**src/rtl/spi_word_packer_if.sv**
```systemverilog
// spi_word_packer_if: byte-stream, status and word-stream signals of the SPI word packer
interface spi_word_packer_if #(
  parameter int DATA_WIDTH     = 8,
  parameter int BYTES_PER_WORD = 4,
  parameter int ADDR_WIDTH     = 3
);
  logic [DATA_WIDTH-1:0]                spi_data_receive;
  logic                                 spi_ready;
  logic                                 cs;
  logic [DATA_WIDTH-1:0]                spi_data_send;
  logic [DATA_WIDTH*BYTES_PER_WORD-1:0] out_data;
  logic                                 out_valid;
  logic                                 out_ready;
  logic [ADDR_WIDTH:0]                  level;
  logic                                 overflow;
  logic                                 clear_overflow;
  modport master (
    output spi_data_receive, spi_ready, cs, out_ready, clear_overflow,
    input  spi_data_send, out_data, out_valid, level, overflow
  );
  modport slave (
    input  spi_data_receive, spi_ready, cs, out_ready, clear_overflow,
    output spi_data_send, out_data, out_valid, level, overflow
  );
endinterface

```
**src/rtl/spi_word_packer.sv**
```systemverilog
// spi_word_packer: packs SPI bytes MSB-first into words, buffers them in a FWFT FIFO, reports status
module spi_word_packer #(
  parameter int DATA_WIDTH     = 8,
  parameter int BYTES_PER_WORD = 4,
  parameter int ADDR_WIDTH     = 3
) (
  input logic clk,
  input logic rst,
  spi_word_packer_if.slave bus
);
  localparam int W     = DATA_WIDTH * BYTES_PER_WORD;
  localparam int DEPTH = 1 << ADDR_WIDTH;
  localparam int CW    = $clog2(BYTES_PER_WORD);
  logic                  ready_q, cs_q, overflow;
  logic                  rise, take, push, full, pop, wr_ok, drop;
  logic [CW-1:0]         byte_cnt;
  logic [W-DATA_WIDTH-1:0] shift;
  logic [W-1:0]          word;
  logic [W-1:0]          mem [DEPTH];
  logic [ADDR_WIDTH-1:0] rd_ptr, wr_ptr;
  logic [ADDR_WIDTH:0]   cnt;
  logic [DATA_WIDTH-1:0] send;
  // Strobe/abort detection and FIFO push/pop decisions; a strobe coinciding with a cs rise still counts
  always_comb begin
    rise  = bus.cs & ~cs_q;
    take  = bus.spi_ready & ~ready_q & (~bus.cs | rise);
    push  = take & (byte_cnt == CW'(BYTES_PER_WORD - 1));
    full  = cnt == (ADDR_WIDTH+1)'(DEPTH);
    pop   = (cnt != '0) & bus.out_ready;
    wr_ok = push & (~full | pop);
    drop  = push & full & ~pop;
    word  = {shift, bus.spi_data_receive};
  end
  // Byte assembly; ready_q/cs_q reset high so levels held at reset release raise no event
  always_ff @(posedge clk or posedge rst) begin
    if (rst) begin
      ready_q  <= 1'b1;
      cs_q     <= 1'b1;
      byte_cnt <= '0;
      shift    <= '0;
    end else begin
      ready_q <= bus.spi_ready;
      cs_q    <= bus.cs;
      if (push || rise) byte_cnt <= '0;
      else if (take) byte_cnt <= byte_cnt + 1'b1;
      if (take) shift <= word[W-DATA_WIDTH-1:0];
    end
  end
  // FIFO pointers, fill count, sticky overflow (set beats clear) and the status byte
  always_ff @(posedge clk or posedge rst) begin
    if (rst) begin
      rd_ptr   <= '0;
      wr_ptr   <= '0;
      cnt      <= '0;
      overflow <= 1'b0;
      send     <= '0;
    end else begin
      if (wr_ok) wr_ptr <= wr_ptr + 1'b1;
      if (pop) rd_ptr <= rd_ptr + 1'b1;
      cnt      <= cnt + (ADDR_WIDTH+1)'(wr_ok) - (ADDR_WIDTH+1)'(pop);
      overflow <= drop | (overflow & ~bus.clear_overflow);
      send     <= {overflow, (DATA_WIDTH-1)'(cnt)};
    end
  end
  // Word storage; contents need no reset because empty reads are forced to zero
  always_ff @(posedge clk) begin
    if (wr_ok) mem[wr_ptr] <= word;
  end
  assign bus.out_data      = (cnt == '0) ? '0 : mem[rd_ptr];
  assign bus.out_valid     = cnt != '0;
  assign bus.level         = cnt;
  assign bus.overflow      = overflow;
  assign bus.spi_data_send = send;
endmodule

```
**src/flat_wrapper.sv**
```systemverilog
// flat-port wrapper written by rule: the top's interface ports become plain ports
module spi_word_packer_flat 
#(
  parameter int DATA_WIDTH     = 8,
  parameter int BYTES_PER_WORD = 4,
  parameter int ADDR_WIDTH     = 3
)
  (clk, rst, bus_spi_data_receive, bus_spi_ready, bus_cs, bus_out_ready, bus_clear_overflow, bus_spi_data_send, bus_out_data, bus_out_valid, bus_level, bus_overflow);
  spi_word_packer_if #(.DATA_WIDTH(DATA_WIDTH), .BYTES_PER_WORD(BYTES_PER_WORD), .ADDR_WIDTH(ADDR_WIDTH)) bus_i ();
  input logic clk;
  input logic rst;
  input wire logic [$bits(bus_i.spi_data_receive)-1:0] bus_spi_data_receive;
  input wire logic [$bits(bus_i.spi_ready)-1:0] bus_spi_ready;
  input wire logic [$bits(bus_i.cs)-1:0] bus_cs;
  input wire logic [$bits(bus_i.out_ready)-1:0] bus_out_ready;
  input wire logic [$bits(bus_i.clear_overflow)-1:0] bus_clear_overflow;
  output wire logic [$bits(bus_i.spi_data_send)-1:0] bus_spi_data_send;
  output wire logic [$bits(bus_i.out_data)-1:0] bus_out_data;
  output wire logic [$bits(bus_i.out_valid)-1:0] bus_out_valid;
  output wire logic [$bits(bus_i.level)-1:0] bus_level;
  output wire logic [$bits(bus_i.overflow)-1:0] bus_overflow;
  assign bus_i.spi_data_receive = bus_spi_data_receive;
  assign bus_i.spi_ready = bus_spi_ready;
  assign bus_i.cs = bus_cs;
  assign bus_i.out_ready = bus_out_ready;
  assign bus_i.clear_overflow = bus_clear_overflow;
  assign bus_spi_data_send = bus_i.spi_data_send;
  assign bus_out_data = bus_i.out_data;
  assign bus_out_valid = bus_i.out_valid;
  assign bus_level = bus_i.level;
  assign bus_overflow = bus_i.overflow;
  spi_word_packer #(.DATA_WIDTH(DATA_WIDTH), .BYTES_PER_WORD(BYTES_PER_WORD), .ADDR_WIDTH(ADDR_WIDTH)) u_core (.clk(clk), .rst(rst), .bus(bus_i));
endmodule
```
**config.mk**
```make
export PLATFORM = asap7
export DESIGN_NAME = spi_word_packer_flat
export DESIGN_NICKNAME = d
export VERILOG_FILES = /design/src/rtl/spi_word_packer_if.sv /design/src/rtl/spi_word_packer.sv /design/src/flat_wrapper.sv
export SDC_FILE = /design/constraint.sdc
export NUM_CORES = 1
export LEC_CHECK = 0
export ABC_AREA = 1
export BUFFER_PORTS_ARGS = -buffer_cell BUFx2_ASAP7_75t_R
export CAP_MARGIN = 20
export CORE_AREA = 1.5 1.5 21.3 41.2
export CORNER = WC
export DETAILED_ROUTE_END_ITERATION = 8
export DIE_AREA = 0 0 22.8 42.7
export PLACE_DENSITY_LB_ADDON = 0.12
export SETUP_SLACK_MARGIN = 50.0
export SKIP_CTS_REPAIR_TIMING = 1
export SYNTH_ARGS = -nofsm -noshare
export SYNTH_HDL_FRONTEND = slang
export SYNTH_SLANG_ARGS = --single-unit
```
**constraint.sdc**
```tcl
# times in ps, capacitances in fF
create_clock -name clk -period 545 [get_ports clk]
set_input_delay 136.25 -clock clk [delete_from_list [all_inputs] [get_ports clk]]
set_output_delay 136.25 -clock clk [all_outputs]
set_load 2 [all_outputs]
```
==> results of run 1 <==
-- flip-flops by register name, summed over array words and instances (netlist names), 2 cells and up --
signal                    cells
u_core.byte_cnt               2
u_core.shift                 24
u_core.bus.level              4
u_core.bus.spi_data_send      5
u_core.rd_ptr                 3
u_core.mem                  256
u_core.wr_ptr                 3
-- power groups by stage --
stage	clock network [mW]	logic (mW)	registers, mW
6_report	0.420	1.17	0.765
4_1_cts	0.425	1.09	0.766
2_1_floorplan	0	0.867	0.745
3_5_place_dp	0	1.09	0.783
5_1_grt	0.439	1.22	0.772
3_3_place_gp	0	1.09	0.783
-- stage by stage --
stage / setup WS, ps / TNS (ps) / instance area (um2)
3_5_place_dp: 6.415 / 0 / 225.1
6_report: -129.5 / -3748 / 250.3
5_1_grt: -152.5 / -4475 / 250.3
2_1_floorplan: 70.75 / 0 / 219.2
4_1_cts: -137.6 / -4021 / 232.8
3_3_place_gp: 7.122 / 0 / 225.1
-- logic make-up after synthesis --
logic type | after synthesis
xor gates and xnor gates | 11
adders and majority gates | 1
buffers and inverters | 237
and+or+nand+nor | 565
DFF | 300
other | 2
AOI/OAI and AO/OA | 641
-- routing by layer --
metal  routed length (um)  track usage (%)  vias to the layer above
M1                      -                -                     6042
M2                   2632            16.65                     9554
M3                   4021            18.72                      775
M4                    398           0.9808                       59
M5                    124            1.298                        0
M6                      0                0                        0
M7                      0                0                        -
-- area by class of cell --
| cell class | instances | area, um2 |
|---|---|---|
| Clock buffer | 28 | 7.305 |
| Clock inverter | 4 | 0.4082 |
| Fill cell | 3665 | 528.8 |
| Inverter | 46 | 2.610 |
| Multi-Input combinational cell | 1218 | 109.6 |
| Sequential cell | 300 | 91.33 |
| Tap cell | 292 | 8.515 |
| Tie cell | 47 | 2.056 |
| Timing Repair Buffer | 199 | 28.39 |
| Timing Repair inverter | 1 | 0.08748 |
-- cells in the final DEF (no fill, tap or decap), types with 2 or more instances in the layout --
cell / Yosys / final
AND2x2: 3 / 2
AND3x1: 2 / 2
AO21x1: 601 / 601
AOI21x1: 32 / 32
BUFx10: 0 / 9
BUFx12f: 0 / 45
BUFx16f: 0 / 20
BUFx2: 167 / 69
BUFx24: 0 / 2
BUFx3: 21 / 33
BUFx4f: 1 / 5
BUFx5: 0 / 7
BUFx6f: 2 / 33
BUFx8: 0 / 3
DFFASRHQNx1: 44 / 44
DFFHQNx1: 256 / 256
INVx1: 44 / 31
INVx2: 2 / 7
INVx3: 0 / 7
INVx4: 0 / 2
INVx6: 0 / 2
NAND2x1: 265 / 263
NAND2x2: 4 / 6
NOR2x1: 32 / 31
NOR2x2: 1 / 2
OAI21x1: 6 / 6
OR3x1: 256 / 256
TIEHIx1: 1 / 44
TIELOx1: 1 / 3
XNOR2x2: 2 / 2
XOR2x2: 9 / 9
-- final timing paths --
check	startpoint	end	slack [ps]	depth (start not counted)
setup / recovery	u_core.rd_ptr[0]	bus_out_data[17]	-130	6
hold / removal	bus_spi_ready	u_core.ready_q	10	1
setup reg to reg	u_core.bus.level[0]	u_core.mem[7][5]	19	12
hold reg to reg	u_core.bus.overflow	u_core.bus.spi_data_send[7]	76	1
max in group asynchronous	rst	u_core.shift[18]	362	3
min in group asynchronous	rst	u_core.bus.spi_data_send[7]	26	2
-- worst register-to-register path, stage delays in order (launching register included) --
cell         delay, ps
DFFASRHQNx1        116
NAND2x2             41
BUFx3               37
BUFx6f              24
NOR3x2              22
NOR2x2              37
NAND2x2             27
BUFx6f              42
BUFx6f              32
BUFx12f             26
BUFx12f             26
OR3x1               49
NAND2x1             21
==> results.tsv, run 1 <==
metric	value	unit
Setup CP Type	register to primary output	
Critical Path Fanout Max	40	
top-count cell post-synth	AO21x1	
Initial Util	27.88	%
fin util	32.12	%
Adder-Cell Fraction of Synth Area	0.09398	%
RSZ-0062 raised after global routing	true	
CTS clk-pin slew, worst paths	26	ps
Final ANT Viol Nets	0	
PD cells	9400	nW/um2
FF+latch count, synth	300	
Clock power frac	17.8	%
fmax	1.483	GHz
Port Buffers	56	
Top-Level Pins	60	
drc violations	0	
largest net degree at the start of global routing	65	
fraction of the mapped netlist area in compound gates	26.35	%
H-tree levels	1	
post-route minimum period	674.5	ps
crit path DAT	538	ps
syn avg cell area	0.1236	um2
die width	22.80	um
yosys warns	1	
number of cell rows	146	
Critical Path Sink Type	primary output	
Die ar.	973.6	um2
Synth top cells by count	AO21x1, NAND2x1, DFFHQNx1, OR3x1, BUFx2	
Final period util	123.8	%
Mapped Cells	1757	
Die Y	42.70	um
Net Sw Frac	38.98	%
sequential share of power	32.5	%
total core area	779.1	um2
initial DRC count	256	
clk buf depth	3	
HPWL after DPL	3913	um
setup violators final	33	
root buf cell	BUFx8	
Worst Hold Slack	10.17	ps
CP Launch Type	register	
status	finished, violations left	
register area share after synthesis	42.05	%
simple logic cell fraction of the synthesized area	23.08	%
vias per inst	7.696	
asr flop ratio synth	14.67	%
Crit path max-delay family	compound AO/OA/AOI/OAI gates	
clock sinks	300	
Switch Pwr	917.0	uW
Vias	16430	
total power	2.352	mW
DR WL/cell	3.361	um
gr usage total	7.893	%
Hold Violations, Final	0	
CP most frequent cell	AO21x1	
Worst Skew	13.41	ps
violated checks	slew limit, setup timing	
vias in the first global route	14560	
Layout Area Growth over Synthesis	15.22	%
internal power	1.432	mW
ANT cells	0	
CTS tree	done	
Clock Latency Late Sink	130	ps
first-pass GRT wire length	9443	um
fraction of layout instances using a drive strength above 1	14.76	%
highest-delay cell along the critical path	DFFASRHQNx1	
CP required	409	ps
Post-Place Cells	2026	
Pre-antenna DRT Iters	4	
synth top area cells	DFFHQNx1, AO21x1, NAND2x1	
drt total wl	7176	um
Buf+Inv Stages, Crit Path	2	
XOR/XNOR Fraction of Synth Area	0.8122	%
setup slack after layout	-129.5	ps
relative slew slack	-11.59	%
Peak VDD IR	3666	uV
main combinational cell family by area after synthesis	compound AO/OA/AOI/OAI gates	
grt total ovfl	0	
combinational power share	49.6	%
synthesized area	217.2	um2
Hold Path Class	input pin to register	
CTS buffer count	18	
Max Cap Viol	0	
Cell Chain, Critical Path	BUFx5 > AO21x1 > AO21x1 > AO21x1 > AOI21x1 > BUFx2	
worst-margin pin slew	357.1	ps
P_leak	3222	nW
Netlist cell types	27	
Placer Congestion	0.5459	
crit-path max cell delay	124	ps
Pins Over Slew Limit	28	
post-synth top area share	34.37	%
Top FF cell, synth	DFFHQNx1	
Final nets	1846	
cell taking the most area after synthesis	DFFHQNx1	
final std cells w/o fill	2135	
No activity file was read; power rests on OpenSTA's default activity.
==> run 2: changes to the inputs <==
--- a/config.mk
+++ b/config.mk
@@ -13,7 +13,6 @@
 export DETAILED_ROUTE_END_ITERATION = 8
 export DIE_AREA = 0 0 22.8 42.7
 export PLACE_DENSITY_LB_ADDON = 0.12
-export SETUP_SLACK_MARGIN = 50.0
 export SKIP_CTS_REPAIR_TIMING = 1
 export SYNTH_ARGS = -nofsm -noshare
 export SYNTH_HDL_FRONTEND = slang
==> results.tsv, run 2 (same netlist as run 1, synthesis figures left out) <==
metric	value	unit	change
combinational power share	49.4	%	-0.2 points
worst-margin pin slew	357.0	ps	-0.1188 ps
status	finished, violations left		
total power	2.339	mW	-0.57%
clock sinks	300		unchanged
Switch Pwr	910.4	uW	-0.71%
drt total wl	6759	um	-5.8%
RSZ-0062 raised after global routing	true		
# fillers	3662		-0.082%
post-route minimum period	673.7	ps	-0.8510 ps
Clock power frac	17.9	%	about the same
Worst Skew	13.08	ps	-0.3324 ps
CTS clk-pin slew, worst paths	25	ps	about the same
sequential share of power	32.7	%	+0.2 points
Largest Register	u_core.mem		
Critical Path Fanout Max	40		unchanged
vias per inst	7.713		+0.23%
DP Area	225.1	um2	unchanged
clk buf depth	3		unchanged
most frequent cells in the layout	AO21x1, NAND2x1, OR3x1, DFFHQNx1, BUFx2		
Final ANT Viol Nets	0		unchanged
hold_sp	bus_spi_ready		
gr usage total	7.893	%	unchanged
CP Launch Type	register		
HPWL after DPL	3913	um	unchanged
Cell Chain, Critical Path	BUFx5 > AO21x1 > AO21x1 > AO21x1 > AOI21x1 > BUFx2		
violated checks	slew limit, setup timing		
Critical Path Sink Type	primary output		
Final nets	1791		-3.0%
Peak VDD IR	3682	uV	+0.42%
Crit path max-delay family	compound AO/OA/AOI/OAI gates		
CP most frequent cell	AO21x1		
Pins Over Slew Limit	28		unchanged
Die Y	42.70	um	unchanged
largest net degree at the start of global routing	65		unchanged
H-tree levels	1		unchanged
Initial Util	27.88	%	unchanged
CTS buffer count	18		unchanged
Largest register FFs	256		unchanged
Die ar.	973.6	um2	unchanged
highest-delay cell along the critical path	DFFASRHQNx1		
Setup CP Type	register to primary output		
setup slack after layout	-128.7	ps	+0.8510 ps
FF-to-FF Start	u_core.wr_ptr[2]		
fmax	1.484	GHz	+0.13%
Net Sw Frac	38.92	%	-0.058 points
Pre-antenna DRT Iters	4		unchanged
vias in the first global route	14560		unchanged
Placer Congestion	0.5459		unchanged
Top-Level Pins	60		unchanged
CTS tree	done		
Final period util	123.6	%	-0.16 points
setup violators final	33		unchanged
P_leak	2691	nW	-16%
Hold Violations, Final	0		unchanged
ANT cells	0		unchanged
Max Cap Viol	0		unchanged
relative slew slack	-11.55	%	+0.037 points
Layout Area Growth over Synthesis	9.123	%	
number of cell rows	146		unchanged
crit path DAT	537	ps	about the same
initial DRC count	223		-13%
Clock Latency Late Sink	130	ps	about the same
final instance area	237.0	um2	-5.3%
drc violations	0		unchanged
Vias	16040		-2.3%
internal power	1.426	mW	-0.44%
most common cell after layout, fill and taps aside	AO21x1		
crit-path max cell delay	124	ps	about the same
Buf+Inv Stages, Crit Path	2		unchanged
first-pass GRT wire length	9443	um	unchanged
fraction of layout instances using a drive strength above 1	11.97	%	-2.8 points
CP required	409	ps	about the same
fin util	30.42	%	-1.7 points
Hold Path Class	input pin to register		
grt total ovfl	0		unchanged
Worst Hold Slack	10.02	ps	-0.1438 ps
die width	22.80	um	unchanged
PD cells	9869	nW/um2	+5.0%
root buf cell	BUFx8		
DR WL/cell	3.250	um	-3.3%
total core area	779.1	um2	unchanged
Port Buffers	56		unchanged
Critical Path Start	u_core.rd_ptr[0]		
setup TNS	-3724	ps	+23.51 ps
==> run 2: per-layer routing <==
metal / vias up / wire length [um] / global-route usage [%] / share of wire, %
M7: - / 0 / 0 / 0
M6: 0 / 0 / 0 / 0
M5: 0 / 108 / 1.298 / 1.6
M4: 61 / 372 / 0.9808 / 5.5
M3: 704 / 3750 / 18.72 / 55
M2: 9347 / 2527 / 16.65 / 37
M1: 5932 / - / - / -
==> run 2: final timing paths <==
| check | to | slack [ps] | cells past startpoint |
|---|---|---|---|
| setup / recovery | bus_out_data[17] | -129 | 6 |
| hold / removal | u_core.ready_q | 10 | 1 |
| setup reg to reg | u_core.mem[3][28] | 44 | 5 |
| hold reg to reg | u_core.bus.spi_data_send[7] | 76 | 1 |
| max in group asynchronous | u_core.shift[18] | 361 | 3 |
| min in group asynchronous | u_core.bus.spi_data_send[7] | 26 | 2 |
==> run 2: cell type report <==
cell class                      count  area, um2  share of cell area [%]
Clock inverter                      4     0.4082                  0.1722
Tap cell                          292      8.515                   3.593
Clock buffer                       28      7.305                   3.082
Inverter                           46      2.347                  0.9904
Sequential cell                   300      91.33                   38.53
Multi-Input combinational cell   1218      109.4                   46.15
Timing Repair Buffer              145      15.67                   6.613
Tie cell                           47      2.056                  0.8674
==> run 2: power groups by stage <==
| stage | clock (mW) | sequential, mW | combinational, mW |
|---|---|---|---|
| floorplan | 0 | 0.745 | 0.867 |
| global placement | 0 | 0.783 | 1.09 |
| detailed placement | 0 | 0.783 | 1.09 |
| CTS | 0.425 | 0.766 | 1.09 |
| global route | 0.439 | 0.772 | 1.21 |
| finish | 0.418 | 0.765 | 1.16 |
==> run 2: per-stage QoR <==
step	instances	worst slack (ps)
floorplan	1802	70.75
global placement	2026	7.122
detailed placement	2026	6.415
CTS	2058	-137.6
global route	2080	-152.0
finish	2080	-128.7
==> run 3: changes to the inputs <==
--- a/config.mk
+++ b/config.mk
@@ -13,6 +13,7 @@
 export DETAILED_ROUTE_END_ITERATION = 8
 export DIE_AREA = 0 0 22.8 42.7
 export PLACE_DENSITY_LB_ADDON = 0.12
+export RECOVER_POWER = 50
 export SKIP_CTS_REPAIR_TIMING = 1
 export SYNTH_ARGS = -nofsm -noshare
 export SYNTH_HDL_FRONTEND = slang
==> results.tsv, run 3 (same netlist as run 1, synthesis figures left out) <==
metric	value	unit	change
Worst Skew	13.50	ps	+0.4222 ps
gr usage total	7.893	%	unchanged
number of cell rows	146		unchanged
clk buf depth	3		unchanged
Placer Congestion	0.5459		unchanged
vias in the first global route	14560		unchanged
Largest Register	u_core.mem		
clock sinks	300		unchanged
final std cells w/o fill	2080		unchanged
Critical Path Sink Type	primary output		
relative slew slack	-7.082	%	+4.5 points
Hold Violations, Final	0		unchanged
violated checks	slew limit, setup timing		
most frequent cells in the layout	AO21x1, NAND2x1, OR3x1, DFFHQNx1, BUFx2		
Hold Path Class	input pin to register		
Clock power frac	17.9	%	about the same
Setup CP Type	register to primary output		
most common cell after layout, fill and taps aside	AO21x1		
Die ar.	973.6	um2	unchanged
PD cells	9871	nW/um2	about the same
H-tree levels	1		unchanged
drc violations	0		unchanged
# fillers	3664		+0.055%
Pre-antenna DRT Iters	6		+2
RSZ-0062 raised after global routing	true		
Port Buffers	56		unchanged
largest net degree at the start of global routing	65		unchanged
root buf cell	BUFx8		
die width	22.80	um	unchanged
Final period util	123.7	%	about the same
setup slack after layout	-129.2	ps	-0.4870 ps
Largest register FFs	256		unchanged
fmax	1.483	GHz	about the same
DP Area	225.1	um2	unchanged
crit path DAT	538	ps	about the same
HPWL after DPL	3913	um	unchanged
initial DRC count	246		+10%
Crit path max-delay family	compound AO/OA/AOI/OAI gates		
first-pass GRT wire length	9443	um	unchanged
total core area	779.1	um2	unchanged
Die Y	42.70	um	unchanged
Pins Over Slew Limit	25		-11%
Cell Chain, Critical Path	BUFx5 > AO21x1 > AO21x1 > AO21x1 > AOI21x1 > BUFx2		
fraction of layout instances using a drive strength above 1	11.80	%	-0.17 points
Buf+Inv Stages, Crit Path	2		unchanged
drt total wl	6767	um	+0.12%
CTS tree	done		
CTS clk-pin slew, worst paths	25	ps	about the same
grt total ovfl	0		unchanged
ANT cells	0		unchanged
final instance area	236.9	um2	about the same
CP required	409	ps	about the same
Vias	16020		-0.16%
CP most frequent cell	AO21x1		
vias per inst	7.701		-0.16%
Initial Util	27.88	%	unchanged
DR WL/cell	3.253	um	+0.12%
Post-Place Cells	2026		unchanged
post-route minimum period	674.2	ps	+0.4870 ps
Layout Area Growth over Synthesis	9.076	%	about the same
CTS buffer count	18		unchanged
Final ANT Viol Nets	0		unchanged
Setup WS pre-CTS	6.415	ps	unchanged
highest-delay cell along the critical path	DFFASRHQNx1		
status	finished, violations left		
Top-Level Pins	60		unchanged
internal power	1.426	mW	about the same
setup violators final	33		unchanged
Max Cap Viol	0		unchanged
Clock Latency Late Sink	130	ps	about the same
Peak VDD IR	3680	uV	about the same
Net Sw Frac	38.91	%	about the same
CP Launch Type	register		
crit-path max cell delay	124	ps	about the same
combinational power share	49.4	%	about the same
Switch Pwr	909.9	uW	about the same
worst-margin pin slew	342.7	ps	-14.30 ps
sequential share of power	32.7	%	about the same
Final nets	1791		unchanged
Critical Path Fanout Max	40		unchanged
P_leak	2689	nW	about the same
## run 3: cell count changes in the layout (fill, tap and decap cells not counted)
cell	previous run	this run
INVx2	7	5
NAND2x1	265	266
BUFx3	36	35
BUFx2	63	64
NAND2x2	4	3
INVx1	32	34
## run 3: worst paths after layout
check | startpoint | cells past startpoint | endpoint | slack, ps
max in group asynchronous | rst | 3 | u_core.shift[18] | 277
min reg2reg | u_core.bus.overflow | 1 | u_core.bus.spi_data_send[7] | 76
min in group asynchronous | rst | 2 | u_core.bus.spi_data_send[7] | 53
min | bus_spi_ready | 1 | u_core.ready_q | 10
max reg2reg | u_core.wr_ptr[2] | 5 | u_core.mem[3][28] | 43
max | u_core.rd_ptr[0] | 6 | bus_out_data[17] | -129
## run 3: stage by stage
step	power [mW]	setup TNS, ps	utilization, %	hold WS [ps]
floorplan	1.612	0	-	82.51
global placement	1.869	0	28.89	79.22
detailed placement	1.869	0	28.89	78.27
CTS	2.280	-4021	29.88	3.205
global route	2.424	-4456	30.41	0.5756
finish	2.339	-3725	30.41	10.01
## run 3: power by group through the flow
stage | logic, mW | clock network, mW | registers (mW)
2_1_floorplan | 0.867 | 0 | 0.745
5_1_grt | 1.21 | 0.439 | 0.772
3_5_place_dp | 1.09 | 0 | 0.783
3_3_place_gp | 1.09 | 0 | 0.783
6_report | 1.16 | 0.418 | 0.765
4_1_cts | 1.09 | 0.425 | 0.766
## run 3: area by class of cell
class | count | area [um2] | share of cell area (%)
clock inverter | 4 | 0.4082 | 0.1723
timing repair buffer | 145 | 15.66 | 6.610
tap | 292 | 8.515 | 3.594
multi-input combinational | 1218 | 109.3 | 46.14
sequential | 300 | 91.33 | 38.55
inverter | 46 | 2.318 | 0.9785
tie | 47 | 2.056 | 0.8677
clock buffer | 28 | 7.305 | 3.083
## run 3: layer usage
| metal | global-route usage, % | wire length (um) |
|---|---|---|
| M5 | 1.298 | 108 |
| M2 | 16.65 | 2535 |
| M3 | 18.72 | 3754 |
| M6 | 0 | 0 |
| M4 | 0.9808 | 369 |
| M7 | 0 | 0 |
